--- config.mk ---
export PLATFORM = ihp-sg13g2
export DESIGN_NAME = input_mem_pingpong_ctrl
export DESIGN_NICKNAME = d
export VERILOG_FILES = /design/src/rtl/input_mem_pingpong_ctrl.sv
export SDC_FILE = /design/constraint.sdc
export NUM_CORES = 1
export LEC_CHECK = 0
export BUFFER_PORTS_ARGS = -buffer_cell sg13g2_buf_1
export CAP_MARGIN = 20
export CORE_UTILIZATION = 45
export CTS_CLUSTER_SIZE = 5
export DETAILED_ROUTE_END_ITERATION = 10
export GPL_TIMING_DRIVEN = 0
export HOLD_SLACK_MARGIN = 0.1
export PLACE_DENSITY = 0.79
export SKIP_LAST_GASP = 1
export SYNTH_ARGS = -nofsm -noshare
export SYNTH_HDL_FRONTEND = slang
export SYNTH_SLANG_ARGS = --single-unit
--- constraint.sdc ---
create_clock -name clk -period 4.6 [get_ports clk]
set_clock_uncertainty 0.15 [all_clocks]
set_input_delay 0.23 -clock clk [delete_from_list [all_inputs] [get_ports clk]]
set_output_delay 0.23 -clock clk [all_outputs]
set_load 0.01 [all_outputs]
--- src/rtl/input_mem_pingpong_ctrl.sv ---
// Ping-pong input-memory controller: DMA fills one bank while the
// other bank is read out row-skewed into the systolic array lanes.
module input_mem_pingpong_ctrl #(
  parameter int SYS_ROW    = 16,
  parameter int DATA_WIDTH = 16,
  parameter int DEPTH      = 256,
  parameter int RD_LAT     = 2,
  localparam int CW = $clog2(DEPTH+1),
  localparam int AW = $clog2(DEPTH)+1
) (
  input  logic                          clk,
  input  logic                          rstn,
  input  logic                          wr_start,
  input  logic [CW-1:0]                 wr_rows,
  output logic                          wr_ready,
  input  logic                          wr_valid,
  input  logic [SYS_ROW*DATA_WIDTH-1:0] wr_data,
  output logic                          wr_busy,
  output logic                          wr_done,
  output logic [SYS_ROW-1:0]            mem_wr_en,
  output logic [AW-1:0]                 mem_wr_addr,
  output logic [SYS_ROW*DATA_WIDTH-1:0] mem_wr_data,
  input  logic                          rd_start,
  output logic                          rd_ready,
  output logic                          rd_busy,
  output logic                          rd_done,
  output logic [SYS_ROW-1:0]            mem_rd_en,
  output logic [SYS_ROW*AW-1:0]         mem_rd_addr,
  output logic [SYS_ROW-1:0]            arr_vld
);

  localparam int RW = AW-1;
  // read phase counter must span N+SYS_ROW-1 issue cycles
  localparam int TW = $clog2(DEPTH+SYS_ROW+RD_LAT+1);
  localparam int DWT = SYS_ROW*DATA_WIDTH;

  typedef enum logic {W_IDLE, W_FILL} wst_e;
  typedef enum logic [1:0] {R_IDLE, R_ISSUE, R_DRAIN} rst_e;

  wst_e wst_q, wst_d;
  rst_e rst_q, rst_d;

  logic              wr_ptr_q, wr_ptr_d;
  logic              rd_ptr_q, rd_ptr_d;
  logic [1:0]        full_q, full_d;
  logic [1:0][CW-1:0] rows_q, rows_d;

  logic [CW-1:0]     wr_n_q, wr_n_d;
  logic [CW-1:0]     wr_cnt_q, wr_cnt_d;
  logic [CW-1:0]     wr_clamp;
  logic [CW-1:0]     wr_cnt_nx;
  logic              wr_done_q, wr_done_d;
  logic [SYS_ROW-1:0] wr_en_q, wr_en_d;
  logic [AW-1:0]     wr_addr_q, wr_addr_d;
  logic [DWT-1:0]    wr_data_q, wr_data_d;
  logic              wr_set;

  logic [TW-1:0]     rd_n_q, rd_n_d;
  logic [TW-1:0]     rd_cyc_q, rd_cyc_d;
  logic              rd_done_q, rd_done_d;
  logic              rd_clr;
  logic              rd_issue;

  logic [SYS_ROW-1:0] vld_q [RD_LAT];

  assign wr_clamp  = (wr_rows > CW'(DEPTH)) ? CW'(DEPTH) : wr_rows;
  assign wr_cnt_nx = wr_cnt_q + CW'(1);

  assign wr_busy     = (wst_q == W_FILL);
  assign wr_ready    = !wr_busy && !full_q[wr_ptr_q];
  assign wr_done     = wr_done_q;
  assign mem_wr_en   = wr_en_q;
  assign mem_wr_addr = wr_addr_q;
  assign mem_wr_data = wr_data_q;

  assign rd_busy  = (rst_q != R_IDLE) || rd_done_q;
  assign rd_ready = !rd_busy && full_q[rd_ptr_q];
  assign rd_done  = rd_done_q;
  assign rd_issue = (rst_q == R_ISSUE);
  assign arr_vld  = vld_q[RD_LAT-1];

  // write FSM: accept a fill, register each valid beat as an SRAM write
  always_comb begin
    wst_d     = wst_q;
    wr_ptr_d  = wr_ptr_q;
    wr_n_d    = wr_n_q;
    wr_cnt_d  = wr_cnt_q;
    wr_done_d = 1'b0;
    wr_en_d   = '0;
    wr_addr_d = wr_addr_q;
    wr_data_d = wr_data_q;
    wr_set    = 1'b0;
    unique case (wst_q)
      W_IDLE: begin
        if (wr_start && wr_ready) begin
          if (wr_clamp == '0) begin
            wr_done_d = 1'b1;
          end else begin
            wst_d    = W_FILL;
            wr_n_d   = wr_clamp;
            wr_cnt_d = '0;
          end
        end
      end
      W_FILL: begin
        if (wr_valid) begin
          wr_en_d   = '1;
          wr_addr_d = {wr_ptr_q, wr_cnt_q[RW-1:0]};
          wr_data_d = wr_data;
          wr_cnt_d  = wr_cnt_nx;
          if (wr_cnt_nx == wr_n_q) begin
            wr_done_d = 1'b1;
            wr_set    = 1'b1;
            wr_ptr_d  = ~wr_ptr_q;
            wst_d     = W_IDLE;
          end
        end
      end
      default: ;
    endcase
  end

  // read FSM: skewed issue over N+SYS_ROW-1 cycles, then drain RD_LAT
  always_comb begin
    rst_d     = rst_q;
    rd_ptr_d  = rd_ptr_q;
    rd_n_d    = rd_n_q;
    rd_cyc_d  = rd_cyc_q;
    rd_done_d = 1'b0;
    rd_clr    = 1'b0;
    unique case (rst_q)
      R_IDLE: begin
        if (rd_done_q) begin
          rd_clr   = 1'b1;
          rd_ptr_d = ~rd_ptr_q;
        end
        if (rd_start && rd_ready) begin
          rst_d    = R_ISSUE;
          rd_n_d   = TW'(rows_q[rd_ptr_q]);
          rd_cyc_d = '0;
        end
      end
      R_ISSUE: begin
        if (rd_cyc_q == rd_n_q + TW'(SYS_ROW-2)) begin
          rst_d    = R_DRAIN;
          rd_cyc_d = '0;
        end else begin
          rd_cyc_d = rd_cyc_q + TW'(1);
        end
      end
      R_DRAIN: begin
        if (rd_cyc_q == TW'(RD_LAT-1)) begin
          rst_d     = R_IDLE;
          rd_done_d = 1'b1;
        end else begin
          rd_cyc_d = rd_cyc_q + TW'(1);
        end
      end
      default: ;
    endcase
  end

  // bank occupancy: filled by the write side, freed by the read side
  always_comb begin
    full_d = full_q;
    rows_d = rows_q;
    if (wr_set) begin
      full_d[wr_ptr_q] = 1'b1;
      rows_d[wr_ptr_q] = wr_n_q;
    end
    if (rd_clr) begin
      full_d[rd_ptr_q] = 1'b0;
    end
  end

  // lane i lags lane 0 by i cycles; idle lanes drive address 0
  for (genvar i = 0; i < SYS_ROW; i++) begin : g_lane
    logic [TW-1:0] k;
    assign k = rd_cyc_q - TW'(i);
    assign mem_rd_en[i] = rd_issue && (rd_cyc_q >= TW'(i)) && (k < rd_n_q);
    assign mem_rd_addr[i*AW +: AW] =
      mem_rd_en[i] ? {rd_ptr_q, k[RW-1:0]} : '0;
  end

  // state registers for both sides and bank bookkeeping
  always_ff @(posedge clk) begin
    if (!rstn) begin
      wst_q     <= W_IDLE;
      rst_q     <= R_IDLE;
      wr_ptr_q  <= 1'b0;
      rd_ptr_q  <= 1'b0;
      full_q    <= '0;
      rows_q    <= '0;
      wr_n_q    <= '0;
      wr_cnt_q  <= '0;
      wr_done_q <= 1'b0;
      wr_en_q   <= '0;
      wr_addr_q <= '0;
      wr_data_q <= '0;
      rd_n_q    <= '0;
      rd_cyc_q  <= '0;
      rd_done_q <= 1'b0;
    end else begin
      wst_q     <= wst_d;
      rst_q     <= rst_d;
      wr_ptr_q  <= wr_ptr_d;
      rd_ptr_q  <= rd_ptr_d;
      full_q    <= full_d;
      rows_q    <= rows_d;
      wr_n_q    <= wr_n_d;
      wr_cnt_q  <= wr_cnt_d;
      wr_done_q <= wr_done_d;
      wr_en_q   <= wr_en_d;
      wr_addr_q <= wr_addr_d;
      wr_data_q <= wr_data_d;
      rd_n_q    <= rd_n_d;
      rd_cyc_q  <= rd_cyc_d;
      rd_done_q <= rd_done_d;
    end
  end

  // array-valid is the read enable delayed by the SRAM latency
  always_ff @(posedge clk) begin
    if (!rstn) begin
      for (int j = 0; j < RD_LAT; j++) vld_q[j] <= '0;
    end else begin
      vld_q[0] <= mem_rd_en;
      for (int j = 1; j < RD_LAT; j++) vld_q[j] <= vld_q[j-1];
    end
  end

endmodule

==> results.json, run 1 <==
{
  "n_tap_cell": 0,
  "place_area_um2": 48600,
  "grt_pass1_wl_um": 233100,
  "violations": "fanout limit",
  "synth-seq-cells": 361,
  "grt_pass1_vias": 26700,
  "dp_hpwl_um": 118400,
  "clkSinkCount": 361,
  "gp_congestion": 0.6804,
  "status": "complete, but fails checks",
  "synth_compound_area_frac": 0.1592,
  "fin_ws_ns": 0.6844,
  "yosysTopAreaCell": "dfrbpq_1",
  "clkLatencyLatePin_ns": 0.32,
  "rsz0062_at_grt": "false",
  "grt_max_degree": 17,
  "p_per_area_nw_per_um2": 164.2,
  "ctsResizeCount": 0,
  "worstPathArrival_ns": 3.54,
  "ctsHtreeMaxLevel": 4,
  "fin_setup_tns_ns": 0,
  "dieArea_um2": 108700,
  "syn-instance-count": 2696,
  "antenna_found_initial": 0,
  "area_growth_pct": 46.81,
  "hold_path_class": "reg2reg",
  "yosys_warnings": 1,
  "peakVddDrop_uv": 3926,
  "fin_crit_ns": 3.916,
  "core_area_um2": 85640,
  "dieWidth_um": 329.7,
  "fillCellCount": 3928,
  "dr_total_vias": 28550,
  "synthTopCellsByArea": "dfrbpq_1 45%, nand2_1 12%, a21oi_1 8.5%, buf_1 4.1%, o21ai_1 3.5%",
  "port_buffers": 731,
  "final_antenna_net_count": 0,
  "multi_input_area_um2": 17940,
  "slew_headroom": 0.7985,
  "tightest_slew_ns": 0.5052,
  "nets": 4635,
  "die_y_um": 329.7,
  "maxCapViolCount": 0,
  "synthSimpleGateAreaFrac": 0.2559,
  "synth_comb_area_leader": "simple AND/OR/NAND/NOR gates",
  "maxSlewViolCount": 0,
  "start_util": 0.4564,
  "grt_overflow": 0,
  "critPathSlowestCell": "a221oi_1",
  "setup_violations": 0,
  "synth_cell_types": 37,
  "worstPathCellList": "buf_8, buf_16, buf_1, buf_4, buf_1, buf_4, buf_1, buf_2, buf_1, a221oi_1, a21o_1, a221oi_1, buf_8, buf_1, nor2_2, buf_1",
  "num_io_pins": 733,
  "ctsRootBufferMaster": "buf_16",
  "ys_seq_area_frac": 0.4524,
  "placementRows": 77,
  "ff_latch_area_um2": 17690,
  "drtIter0Drc": 3399,
  "wl_per_cell_um": 38.54,
  "slowest_delay_ns": 0.42,
  "cts_buffer_depth": 3,
  "hold_viol": 0,
  "timing.final.crit_share": 0.8512,
  "synth_xor_area_frac": 0.02674,
  "drt_first_pass_iters": 6,
  "grt_use_total": 0.1963,
  "yosysTopAreaCellShare": 0.4524,
  "final_design_area_no_fill_um2": 57390,
  "pre_cts_ws_ns": 1.189,
  "drt_wl_total_um": 168500,
  "critPathCaptureType": "output port",
  "drv_fanout": 1,
  "cp_max_fo": 8,
  "cts_tree": "built",
  "clkSlewWorstSetupHoldPaths_ns": 0.02,
  "viasPerCell": 6.531,
  "crit_type": "reg2out",
  "syn_area_per_cell_um2": 14.50,
  "startpoint_type": "register",
  "cts_inserted_buffers": 90,
  "layout-drive-gt1-share": 0.05833,
  "crit_top_cell": "buf_1",
  "fmax_ghz": 0.2554,
  "num_antenna_cells": 0,
  "drc": 0,
  "crit_required_ns": 4.22,
  "synth.mux.area_fraction": 0.01717,
  "syn_area_um2": 39090,
  "leakage_nw": 2238,
  "whs_ns": 0.1064
}
critical path, delay by kind of cell (launching register included):
kind	cells	cell delay, ns
AO/OA/AOI/OAI	3	0.76
buffers and inverters	12	2.18
flip-flops	1	0.18
AND/OR/NAND/NOR	1	0.11
per-layer routing:
metal / routed length, µm / up-vias / global-route usage
Metal2: 67930 / 13250 / 0.4384
Metal1: - / 12230 / -
Metal4: 28070 / 287 / 0.06845
Metal5: 3344 / - / 0.008523
Metal3: 69140 / 2784 / 0.2892
path summary, 6_finish.rpt:
kind	start	slack, ns	endpoint	depth (start not counted)
hold reg to reg	vld_q[0][10]$_SDFF_PN0_	0.11	vld_q[0][26]$_SDFF_PN0_	1
setup reg to reg	rd_cyc_q[4]$_SDFFE_PN0P_	1.32	vld_q[0][6]$_SDFF_PN0_	16
hold / removal	vld_q[0][10]$_SDFF_PN0_	0.11	vld_q[0][26]$_SDFF_PN0_	1
setup / recovery	rd_cyc_q[4]$_SDFFE_PN0P_	0.68	mem_rd_addr[89]	16
per-stage QoR:
stage	total power, W	cells	utilization
floorplan	0.004632	3056	-
global placement	0.004823	3787	0.5489
detailed placement	0.004861	4006	0.5674
CTS	0.009251	4372	0.6701
global route	0.009573	4372	0.6701
finish	0.009421	4372	0.6701
placed cells by master, fill, tap and decap left out, drive strengths merged:
cell type / count
nand4: 11
inv: 51
nor3: 68
nor2: 151
a221oi: 56
xor2: 8
xnor2: 64
nor4: 40
nand2b: 30
a21oi: 368
nand2: 651
a22oi: 28
and2: 108
nor2b: 29
dlygate4sd3: 267
mux2: 37
a21o: 32
and3: 34
or2: 15
o21ai: 150
or3: 9
tiehi: 361
dfrbpq: 361
buf: 1388
or4: 6
and4: 6
nand3b: 10
nand3: 33
flip-flops by register name, summed over array words and instances (netlist names):
| register | count |
|---|---|
| full_q | 2 |
| mem_wr_addr | 9 |
| mem_wr_data | 256 |
| mem_wr_en | 1 |
| rd_cyc_q | 9 |
| rd_done | 1 |
| rd_n_q | 9 |
| rd_ptr_q | 1 |
| rows_q | 18 |
| rst_q | 2 |
| vld_q | 32 |
| wr_busy | 1 |
| wr_cnt_q | 9 |
| wr_done | 1 |
| wr_n_q | 9 |
| wr_ptr_q | 1 |
power breakdown:
part	switching [W]	internal (W)
combinational	0.000368	0.000260
clock	0.00130	0.00307
sequential	0.0000395	0.00438
cell usage after synthesis:
cell type,n
a21o_1,32
a21oi_1,368
a221oi_1,56
a22oi_1,28
and2_1,108
and3_1,34
and4_1,6
buf_1,221
buf_16,6
buf_2,80
buf_4,23
buf_8,10
dfrbpq_1,361
inv_1,45
inv_2,5
mux2_1,37
nand2_1,650
nand2_2,1
nand2b_1,30
nand3_1,33
nand3b_1,10
nand4_1,11
nor2_1,137
nor2_2,14
nor2b_1,28
nor2b_2,1
nor3_1,60
nor3_2,8
nor4_1,31
nor4_2,9
o21ai_1,150
or2_1,15
or3_1,9
or4_1,6
tiehi,1
xnor2_1,64
xor2_1,8
final cells by class:
| type | count | share of cell area |
|---|---|---|
| Buffer | 340 | 0.05527 |
| Timing Repair Buffer | 1217 | 0.1961 |
| Sequential cell | 361 | 0.3082 |
| Clock buffer | 98 | 0.07708 |
| Clock inverter | 1 | 0.00009485 |
| Inverter | 50 | 0.004901 |
| Multi-Input combinational cell | 1944 | 0.3127 |
| Tie cell | 361 | 0.04566 |
kinds of logic after synthesis:
kind of cell | Yosys count
other | 1
flip-flops | 361
multiplexers | 37
AO/OA/AOI/OAI | 634
buffers and inverters | 390
XOR/XNOR | 72
AND/OR/NAND/NOR | 1201
timing repair:
action | CTS | global route
endpoints found under the hold margin | 265 | 0
hold buffers | 267 | 0
setup buffers | 0 | 0
(Power assumes the default switching activity.)
==> inputs of run 2 (changes only) <==
--- a/config.mk
+++ b/config.mk
@@ -7,12 +7,14 @@
 export LEC_CHECK = 0
 export BUFFER_PORTS_ARGS = -buffer_cell sg13g2_buf_1
 export CAP_MARGIN = 20
-export CORE_UTILIZATION = 45
+export CELL_PAD_IN_SITES_DETAIL_PLACEMENT = 2
+export CELL_PAD_IN_SITES_GLOBAL_PLACEMENT = 2
+export CORE_UTILIZATION = 35
 export CTS_CLUSTER_SIZE = 5
 export DETAILED_ROUTE_END_ITERATION = 10
 export GPL_TIMING_DRIVEN = 0
 export HOLD_SLACK_MARGIN = 0.1
-export PLACE_DENSITY = 0.79
+export PLACE_DENSITY = 0.95
 export SKIP_LAST_GASP = 1
 export SYNTH_ARGS = -nofsm -noshare
 export SYNTH_HDL_FRONTEND = slang
==> run 2 against run 1 <==
Against the previous run: the run still ends with fanout limit unresolved; worst hold slack gained 0.0017 ns; first-iteration DRC count grew 30%; largest power group is now the clock network; die area grew 25%; maximum frequency grew 1.1%; setup slack gained 0.043 ns; sequential power is essentially flat; register-to-register slack lost 0.03 ns; critical endpoint is now mem_rd_addr[59]; power grew 4.4%.
==> results.json, run 2 (synthesis results as in run 1) <==
{
  "crit_required_ns": 4.22,
  "violations": "fanout limit",
  "drv_fanout": 1,
  "fin_crit_ns": 3.873,
  "p_clk_frac": 0.472,
  "p_int_w": 0.007711,
  "leakage_nw": 3633,
  "core_area_um2": 111000,
  "grt_max_degree": 17,
  "hold_path_class": "reg2reg",
  "hold_viol": 0,
  "metal2_usage": 0.5738,
  "n_tap_cell": 0,
  "crit_type": "reg2out",
  "dieWidth_um": 369.2,
  "dr_total_vias": 31570,
  "r2r_setup_slack_ns": 1.29,
  "reg2regPathDepth": 16,
  "status": "complete, but fails checks",
  "timing.final.crit_share": 0.8419,
  "setup_violations": 0,
  "cts_tree": "built",
  "holdBufCountCts": 266,
  "viasPerCell": 7.205,
  "maxCapViolCount": 0,
  "fin_ws_ns": 0.7275,
  "seqPwrFrac": 0.451,
  "rsz0062_at_grt": "false",
  "tightest_slew_ns": 0.5262,
  "die_y_um": 369.2,
  "cp_max_fo": 8,
  "peakVddDrop_uv": 7128,
  "area_growth_pct": 46.91,
  "final_antenna_net_count": 0,
  "nets": 4633,
  "dieArea_um2": 136300,
  "drt_first_pass_iters": 5,
  "grt_use_total": 0.2330,
  "grt_pass1_wl_um": 331100,
  "num_io_pins": 733,
  "grt_overflow": 0,
  "worstHoldEndpoint": "vld_q[0][31]$_SDFF_PN0_",
  "cts_inserted_buffers": 90,
  "cts_setup_buffers": 0,
  "ctsResizeCount": 0,
  "grt-busiest-layer": "Metal2",
  "dp_hpwl_um": 149500,
  "slew_headroom": 0.7901,
  "critPathCaptureType": "output port",
  "fmax_ghz": 0.2582,
  "gp_congestion": 0.6830,
  "switching_share": 0.2153,
  "p_comb_frac": 0.076,
  "worstPathArrival_ns": 3.49,
  "ctsRootBufferMaster": "buf_16",
  "cts_buffer_depth": 3,
  "clkLatencyLatePin_ns": 0.34,
  "grt_pass1_vias": 29740,
  "p_per_area_nw_per_um2": 171.2,
  "drt_wl_total_um": 251800,
  "grt_util_metal3": 0.2911,
  "fillCellCount": 7273,
  "startpoint_type": "register",
  "port_buffers": 731,
  "r2r_end": "vld_q[0][6]$_SDFF_PN0_",
  "clkSlewWorstSetupHoldPaths_ns": 0.02,
  "largest_reg_flops": 256,
  "antenna_found_initial": 13,
  "wl_per_cell_um": 57.46,
  "fin_setup_tns_ns": 0,
  "min_delay_path_depth": 1,
  "layout-drive-gt1-share": 0.05835,
  "ctsHtreeMaxLevel": 4,
  "power.switching_w": 0.002117,
  "metal4_usage": 0.1054,
  "clkSinkCount": 361,
  "min-delay-start": "vld_q[0][15]$_SDFF_PN0_",
  "drtIter0Drc": 4433,
  "placementRows": 88,
  "pre_cts_ws_ns": 1.195,
  "r2r_start": "rd_cyc_q[4]$_SDFFE_PN0P_",
  "start_util": 0.3523,
  "mostFrequentLayoutCells": "1170 x buf_1, 650 x nand2_1, 368 x a21oi_1",
  "maxSlewViolCount": 0,
  "drc": 0,
  "mostFrequentLayoutCell": "buf_1"
}
[run 2: how the worst max path moves through the flow]
| stage | startpoint | endpoint | depth (start not counted) |
|---|---|---|---|
| finish | rd_cyc_q[4]$_SDFFE_PN0P_ | mem_rd_addr[59] | 17 |
| global route | rd_cyc_q[4]$_SDFFE_PN0P_ | mem_rd_addr[61] | 17 |
| CTS | rd_cyc_q[4]$_SDFFE_PN0P_ | mem_rd_addr[87] | 16 |
| detailed placement | rd_cyc_q[4]$_SDFFE_PN0P_ | mem_rd_addr[87] | 16 |
| global placement | rd_cyc_q[0]$_SDFFE_PN0P_ | mem_rd_addr[81] | 12 |
| floorplan | rd_cyc_q[3]$_SDFFE_PN0P_ | mem_rd_addr[63] | 11 |
[run 2: power groups by stage]
| stage | combinational [W] | clock (W) | sequential [W] |
|---|---|---|---|
| after floorplan | 0.000181 | 0 | 0.00445 |
| after global placement | 0.000401 | 0 | 0.00444 |
| after detailed placement | 0.000451 | 0 | 0.00444 |
| after CTS | 0.000632 | 0.00443 | 0.00442 |
| after global routing | 0.000775 | 0.00472 | 0.00444 |
| final | 0.000752 | 0.00464 | 0.00444 |
[run 2: metrics by stage]
step           hold slack, ns    util  area (µm²)  total power, W  instances
2_1_floorplan         0.09903       -       41700        0.004632       3056
3_3_place_gp           0.1005  0.4236       47010        0.004836       3787
3_5_place_dp           0.1042  0.4379       48590        0.004894       4005
6_report               0.1082  0.5175       57430        0.009832       4382
5_1_grt                0.1151  0.5175       57420        0.009937       4381
4_1_cts                0.1027  0.5169       57360        0.009479       4370
[run 2: critical path: stages (launching register included)]
cell,delay (ns)
dfrbpq_1,0.18
buf_8,0.09
buf_16,0.07
buf_1,0.22
buf_4,0.18
buf_1,0.22
buf_4,0.18
buf_1,0.23
buf_2,0.16
buf_1,0.19
buf_1,0.20
buf_1,0.34
o21ai_1,0.13
a21oi_1,0.20
buf_2,0.15
buf_1,0.19
nor4_1,0.09
buf_1,0.13
[run 2: final cells by class]
cell class	count	area [µm²]	area share
inverters	50	281.2	0.004897
plain buffers	340	3172	0.05523
flip-flops and latches	361	17690	0.3080
multi-input cells	1944	17940	0.3125
diodes	12	65.32	0.001137
tie cells	361	2620	0.04562
clock inverters	1	5.443	0.00009478
repair buffers	1215	11230	0.1956
clock buffers	98	4424	0.07703
[run 2: per-layer routing]
layer	wire (µm)	vias to the layer above	share of wire
Metal1	-	12250	-
Metal2	115300	16120	0.46
Metal4	45690	125	0.18
Metal3	89760	3079	0.36
Metal5	1073	-	0.0043
==> inputs of run 3 (changes only) <==
--- a/config.mk
+++ b/config.mk
@@ -9,12 +9,12 @@
 export CAP_MARGIN = 20
 export CELL_PAD_IN_SITES_DETAIL_PLACEMENT = 2
 export CELL_PAD_IN_SITES_GLOBAL_PLACEMENT = 2
-export CORE_UTILIZATION = 35
+export CORE_UTILIZATION = 29
 export CTS_CLUSTER_SIZE = 5
 export DETAILED_ROUTE_END_ITERATION = 10
 export GPL_TIMING_DRIVEN = 0
 export HOLD_SLACK_MARGIN = 0.1
-export PLACE_DENSITY = 0.95
+export PLACE_DENSITY = 0.85
 export SKIP_LAST_GASP = 1
 export SYNTH_ARGS = -nofsm -noshare
 export SYNTH_HDL_FRONTEND = slang
==> constraint.sdc (replaced) <==
create_clock -name clk -period 3.26 [get_ports clk]
set_clock_uncertainty 0.15 [all_clocks]
set_input_delay 0.163 -clock clk [delete_from_list [all_inputs] [get_ports clk]]
set_output_delay 0.163 -clock clk [all_outputs]
set_load 0.01 [all_outputs]
==> run 3 against run 2 <==
Against the previous run: the run still ends with fanout limit unresolved; flip-flop and latch count stayed put; setup slack lost 0.63 ns; critical path depth is 1 lower; routed wire length is 17% lower; clock power rose by 38%; combinational power is 26% higher; sequential power up 41%; register-to-register slack worse by 0.62 ns; via count fell by 11%; die area grew 19%; global-route usage down 6.9 points.
==> results.json, run 3 (synthesis results as in run 1) <==
{
  "nets": 4653,
  "crit_buf_inv": 9,
  "place_area_um2": 48590,
  "die_y_um": 402.1,
  "crit_required_ns": 2.95,
  "min_delay_path_depth": 1,
  "ff_latch_area_um2": 17690,
  "cp_max_fo": 8,
  "p_comb_frac": 0.070,
  "n_tap_cell": 0,
  "peakVddDrop_uv": 7107,
  "crit_type": "reg2out",
  "drc": 0,
  "clkSlewWorstSetupHoldPaths_ns": 0.02,
  "cts_inserted_buffers": 90,
  "ctsHtreeMaxLevel": 4,
  "final_antenna_net_count": 0,
  "final_design_area_no_fill_um2": 57770,
  "fmax_ghz": 0.3165,
  "power.switching_w": 0.002699,
  "highest_layer": "Metal5",
  "layout-drive-gt1-share": 0.07198,
  "p_clk_frac": 0.471,
  "switching_share": 0.1987,
  "p_per_area_nw_per_um2": 235.1,
  "cts_buffer_depth": 3,
  "maxSlewViolCount": 0,
  "dieArea_um2": 161700,
  "critPathCaptureType": "output port",
  "status": "complete, but fails checks",
  "dp_hpwl_um": 141300,
  "mostFrequentLayoutCell": "buf_1",
  "grt_use_total": 0.1638,
  "drt_first_pass_iters": 5,
  "ctsRootBufferMaster": "buf_16",
  "startpoint_type": "register",
  "leakage_nw": 4991,
  "final_cells": 4394,
  "whs_ns": 0.1077,
  "viasPerCell": 6.410,
  "start_util": 0.2937,
  "worstPathArrival_ns": 2.85,
  "num_io_pins": 733,
  "cts_tree": "built",
  "fillCellCount": 8967,
  "grt_max_degree": 17,
  "drv_fanout": 1,
  "min-delay-start": "vld_q[0][4]$_SDFF_PN0_",
  "worstPathCellList": "buf_8, buf_16, buf_2, o21ai_1, buf_4, buf_1, nand2_1, nor2_1, a221oi_1, buf_2, nand4_1, nand4_1, buf_4, buf_1, nor4_2, buf_1",
  "multi_input_area_um2": 18010,
  "dp_cells": 4005,
  "area_growth_pct": 47.80,
  "r2r_end": "vld_q[0][8]$_SDFF_PN0_",
  "final_util": 0.4341,
  "r2r_setup_slack_ns": 0.67,
  "slowest_delay_ns": 0.22,
  "grt_pass1_vias": 28090,
  "maxCapViolCount": 0,
  "gp_congestion": 0.6551,
  "placementRows": 96,
  "fin_crit_ns": 3.160,
  "antenna_found_initial": 4,
  "hold_path_class": "reg2reg",
  "worstHoldEndpoint": "vld_q[0][20]$_SDFF_PN0_",
  "setup_violations": 0,
  "wl_per_cell_um": 47.64,
  "wl_metal2_um": 105200,
  "p_int_w": 0.01088,
  "routed-wl-metal4_um": 19470,
  "seqPwrFrac": 0.459,
  "dr_total_vias": 28170,
  "r2r_start": "rd_cyc_q[3]$_SDFFE_PN0P_",
  "crit_top_cell": "buf_1",
  "tightest_slew_ns": 0.5004,
  "drtIter0Drc": 2592,
  "drt_wl_total_um": 209300,
  "cpLargestDelayFamily": "buffers and inverters",
  "mostFrequentLayoutCells": "1137 x buf_1, 647 x nand2_1, 364 x a21oi_1",
  "timing.final.crit_share": 0.9692,
  "largest_reg_flops": 256,
  "reg2regPathDepth": 15,
  "violations": "fanout limit",
  "port_buffers": 731,
  "slew_headroom": 0.8004,
  "grt_pass1_wl_um": 282800,
  "grt_overflow": 0,
  "wl_metal3_um": 83570,
  "dieWidth_um": 402.1,
  "clkSinkCount": 361,
  "hold_viol": 0,
  "critPathSlowestCell": "o21ai_1",
  "core_area_um2": 133100,
  "clkLatencyLatePin_ns": 0.34
}
==> run 3: cell count changes in the layout (fill, tap and decap cells not counted), moves of 3 or more <==
cell           change
nor4_2             +3
buf_4              +6
antennanp          -8
buf_1             -33
dlygate4sd3_1      +4
nand2_1            -3
a21oi_1            -4
nor4_1             -3
a21oi_2            +4
nand2_2            +3
buf_2             +42
==> run 3: worst register-to-register path, stage by stage (launching register included) <==
cell      delay (ns)
dfrbpq_1        0.18
buf_8           0.09
buf_16          0.07
buf_4           0.13
buf_4           0.12
buf_2           0.16
buf_4           0.14
buf_2           0.14
buf_2           0.13
buf_4           0.17
nor2_1          0.07
a221oi_1        0.36
o21ai_1         0.15
buf_2           0.14
buf_2           0.17
and2_1          0.10
==> run 3: how the worst max path moves through the flow <==
stage | from | end | slack, ns | depth (start not counted)
4_1_cts | rd_cyc_q[0]$_SDFFE_PN0P_ | mem_rd_addr[88] | 0.01 | 15
2_1_floorplan | rd_cyc_q[3]$_SDFFE_PN0P_ | mem_rd_addr[63] | 1.51 | 11
3_3_place_gp | rd_cyc_q[0]$_SDFFE_PN0P_ | mem_rd_addr[86] | 0.60 | 12
3_5_place_dp | rd_cyc_q[3]$_SDFFE_PN0P_ | mem_rd_addr[78] | -0.25 | 16
6_report | rd_cyc_q[2]$_SDFFE_PN0P_ | mem_rd_addr[24] | 0.10 | 16
5_1_grt | rd_cyc_q[2]$_SDFFE_PN0P_ | mem_rd_addr[24] | -0.04 | 16
==> run 3: per-stage QoR <==
stage | setup slack [ns] | TNS (ns) | total power, W
CTS | 0.01276 | 0 | 0.01327
global route | -0.03544 | -0.1085 | 0.01384
floorplan | 1.509 | 0 | 0.006536
finish | 0.1003 | 0 | 0.01358
detailed placement | -0.2535 | -4.985 | 0.006890
global placement | 0.6029 | 0 | 0.006831
==> run 3: final cells by class <==
type,count,share of cell area
tie cells,361,0.04535
clock buffers,98,0.07657
flip-flops and latches,361,0.3061
repair buffers,1235,0.1998
diodes,4,0.0003769
multi-input cells,1944,0.3118
plain buffers,340,0.05499
clock inverters,1,0.00009422
inverters,50,0.004899
==> run 3: layer usage <==
metal,global-route usage,vias up
Metal1,-,12260
Metal2,0.4099,14260
Metal3,0.2331,1578
Metal4,0.02951,70
Metal5,0.001734,-
==> run 3: timing repair <==
action / CTS / global route
setup buffers: 5 / 11
hold buffers: 270 / 0
resized for setup: 31 / 33
pin swaps: 5 / 13
endpoints found under the setup margin: 100 / 106
cloned: 0 / 0
hold endpoints to repair: 271 / 0
==> run 3: power by group through the flow <==
stage,combinational [W],sequential (W),clock (W)
2_1_floorplan,0.000255,0.00628,0
6_report,0.000950,0.00624,0.00639
5_1_grt,0.00101,0.00625,0.00658
4_1_cts,0.000852,0.00622,0.00619
3_3_place_gp,0.000573,0.00626,0
3_5_place_dp,0.000626,0.00626,0
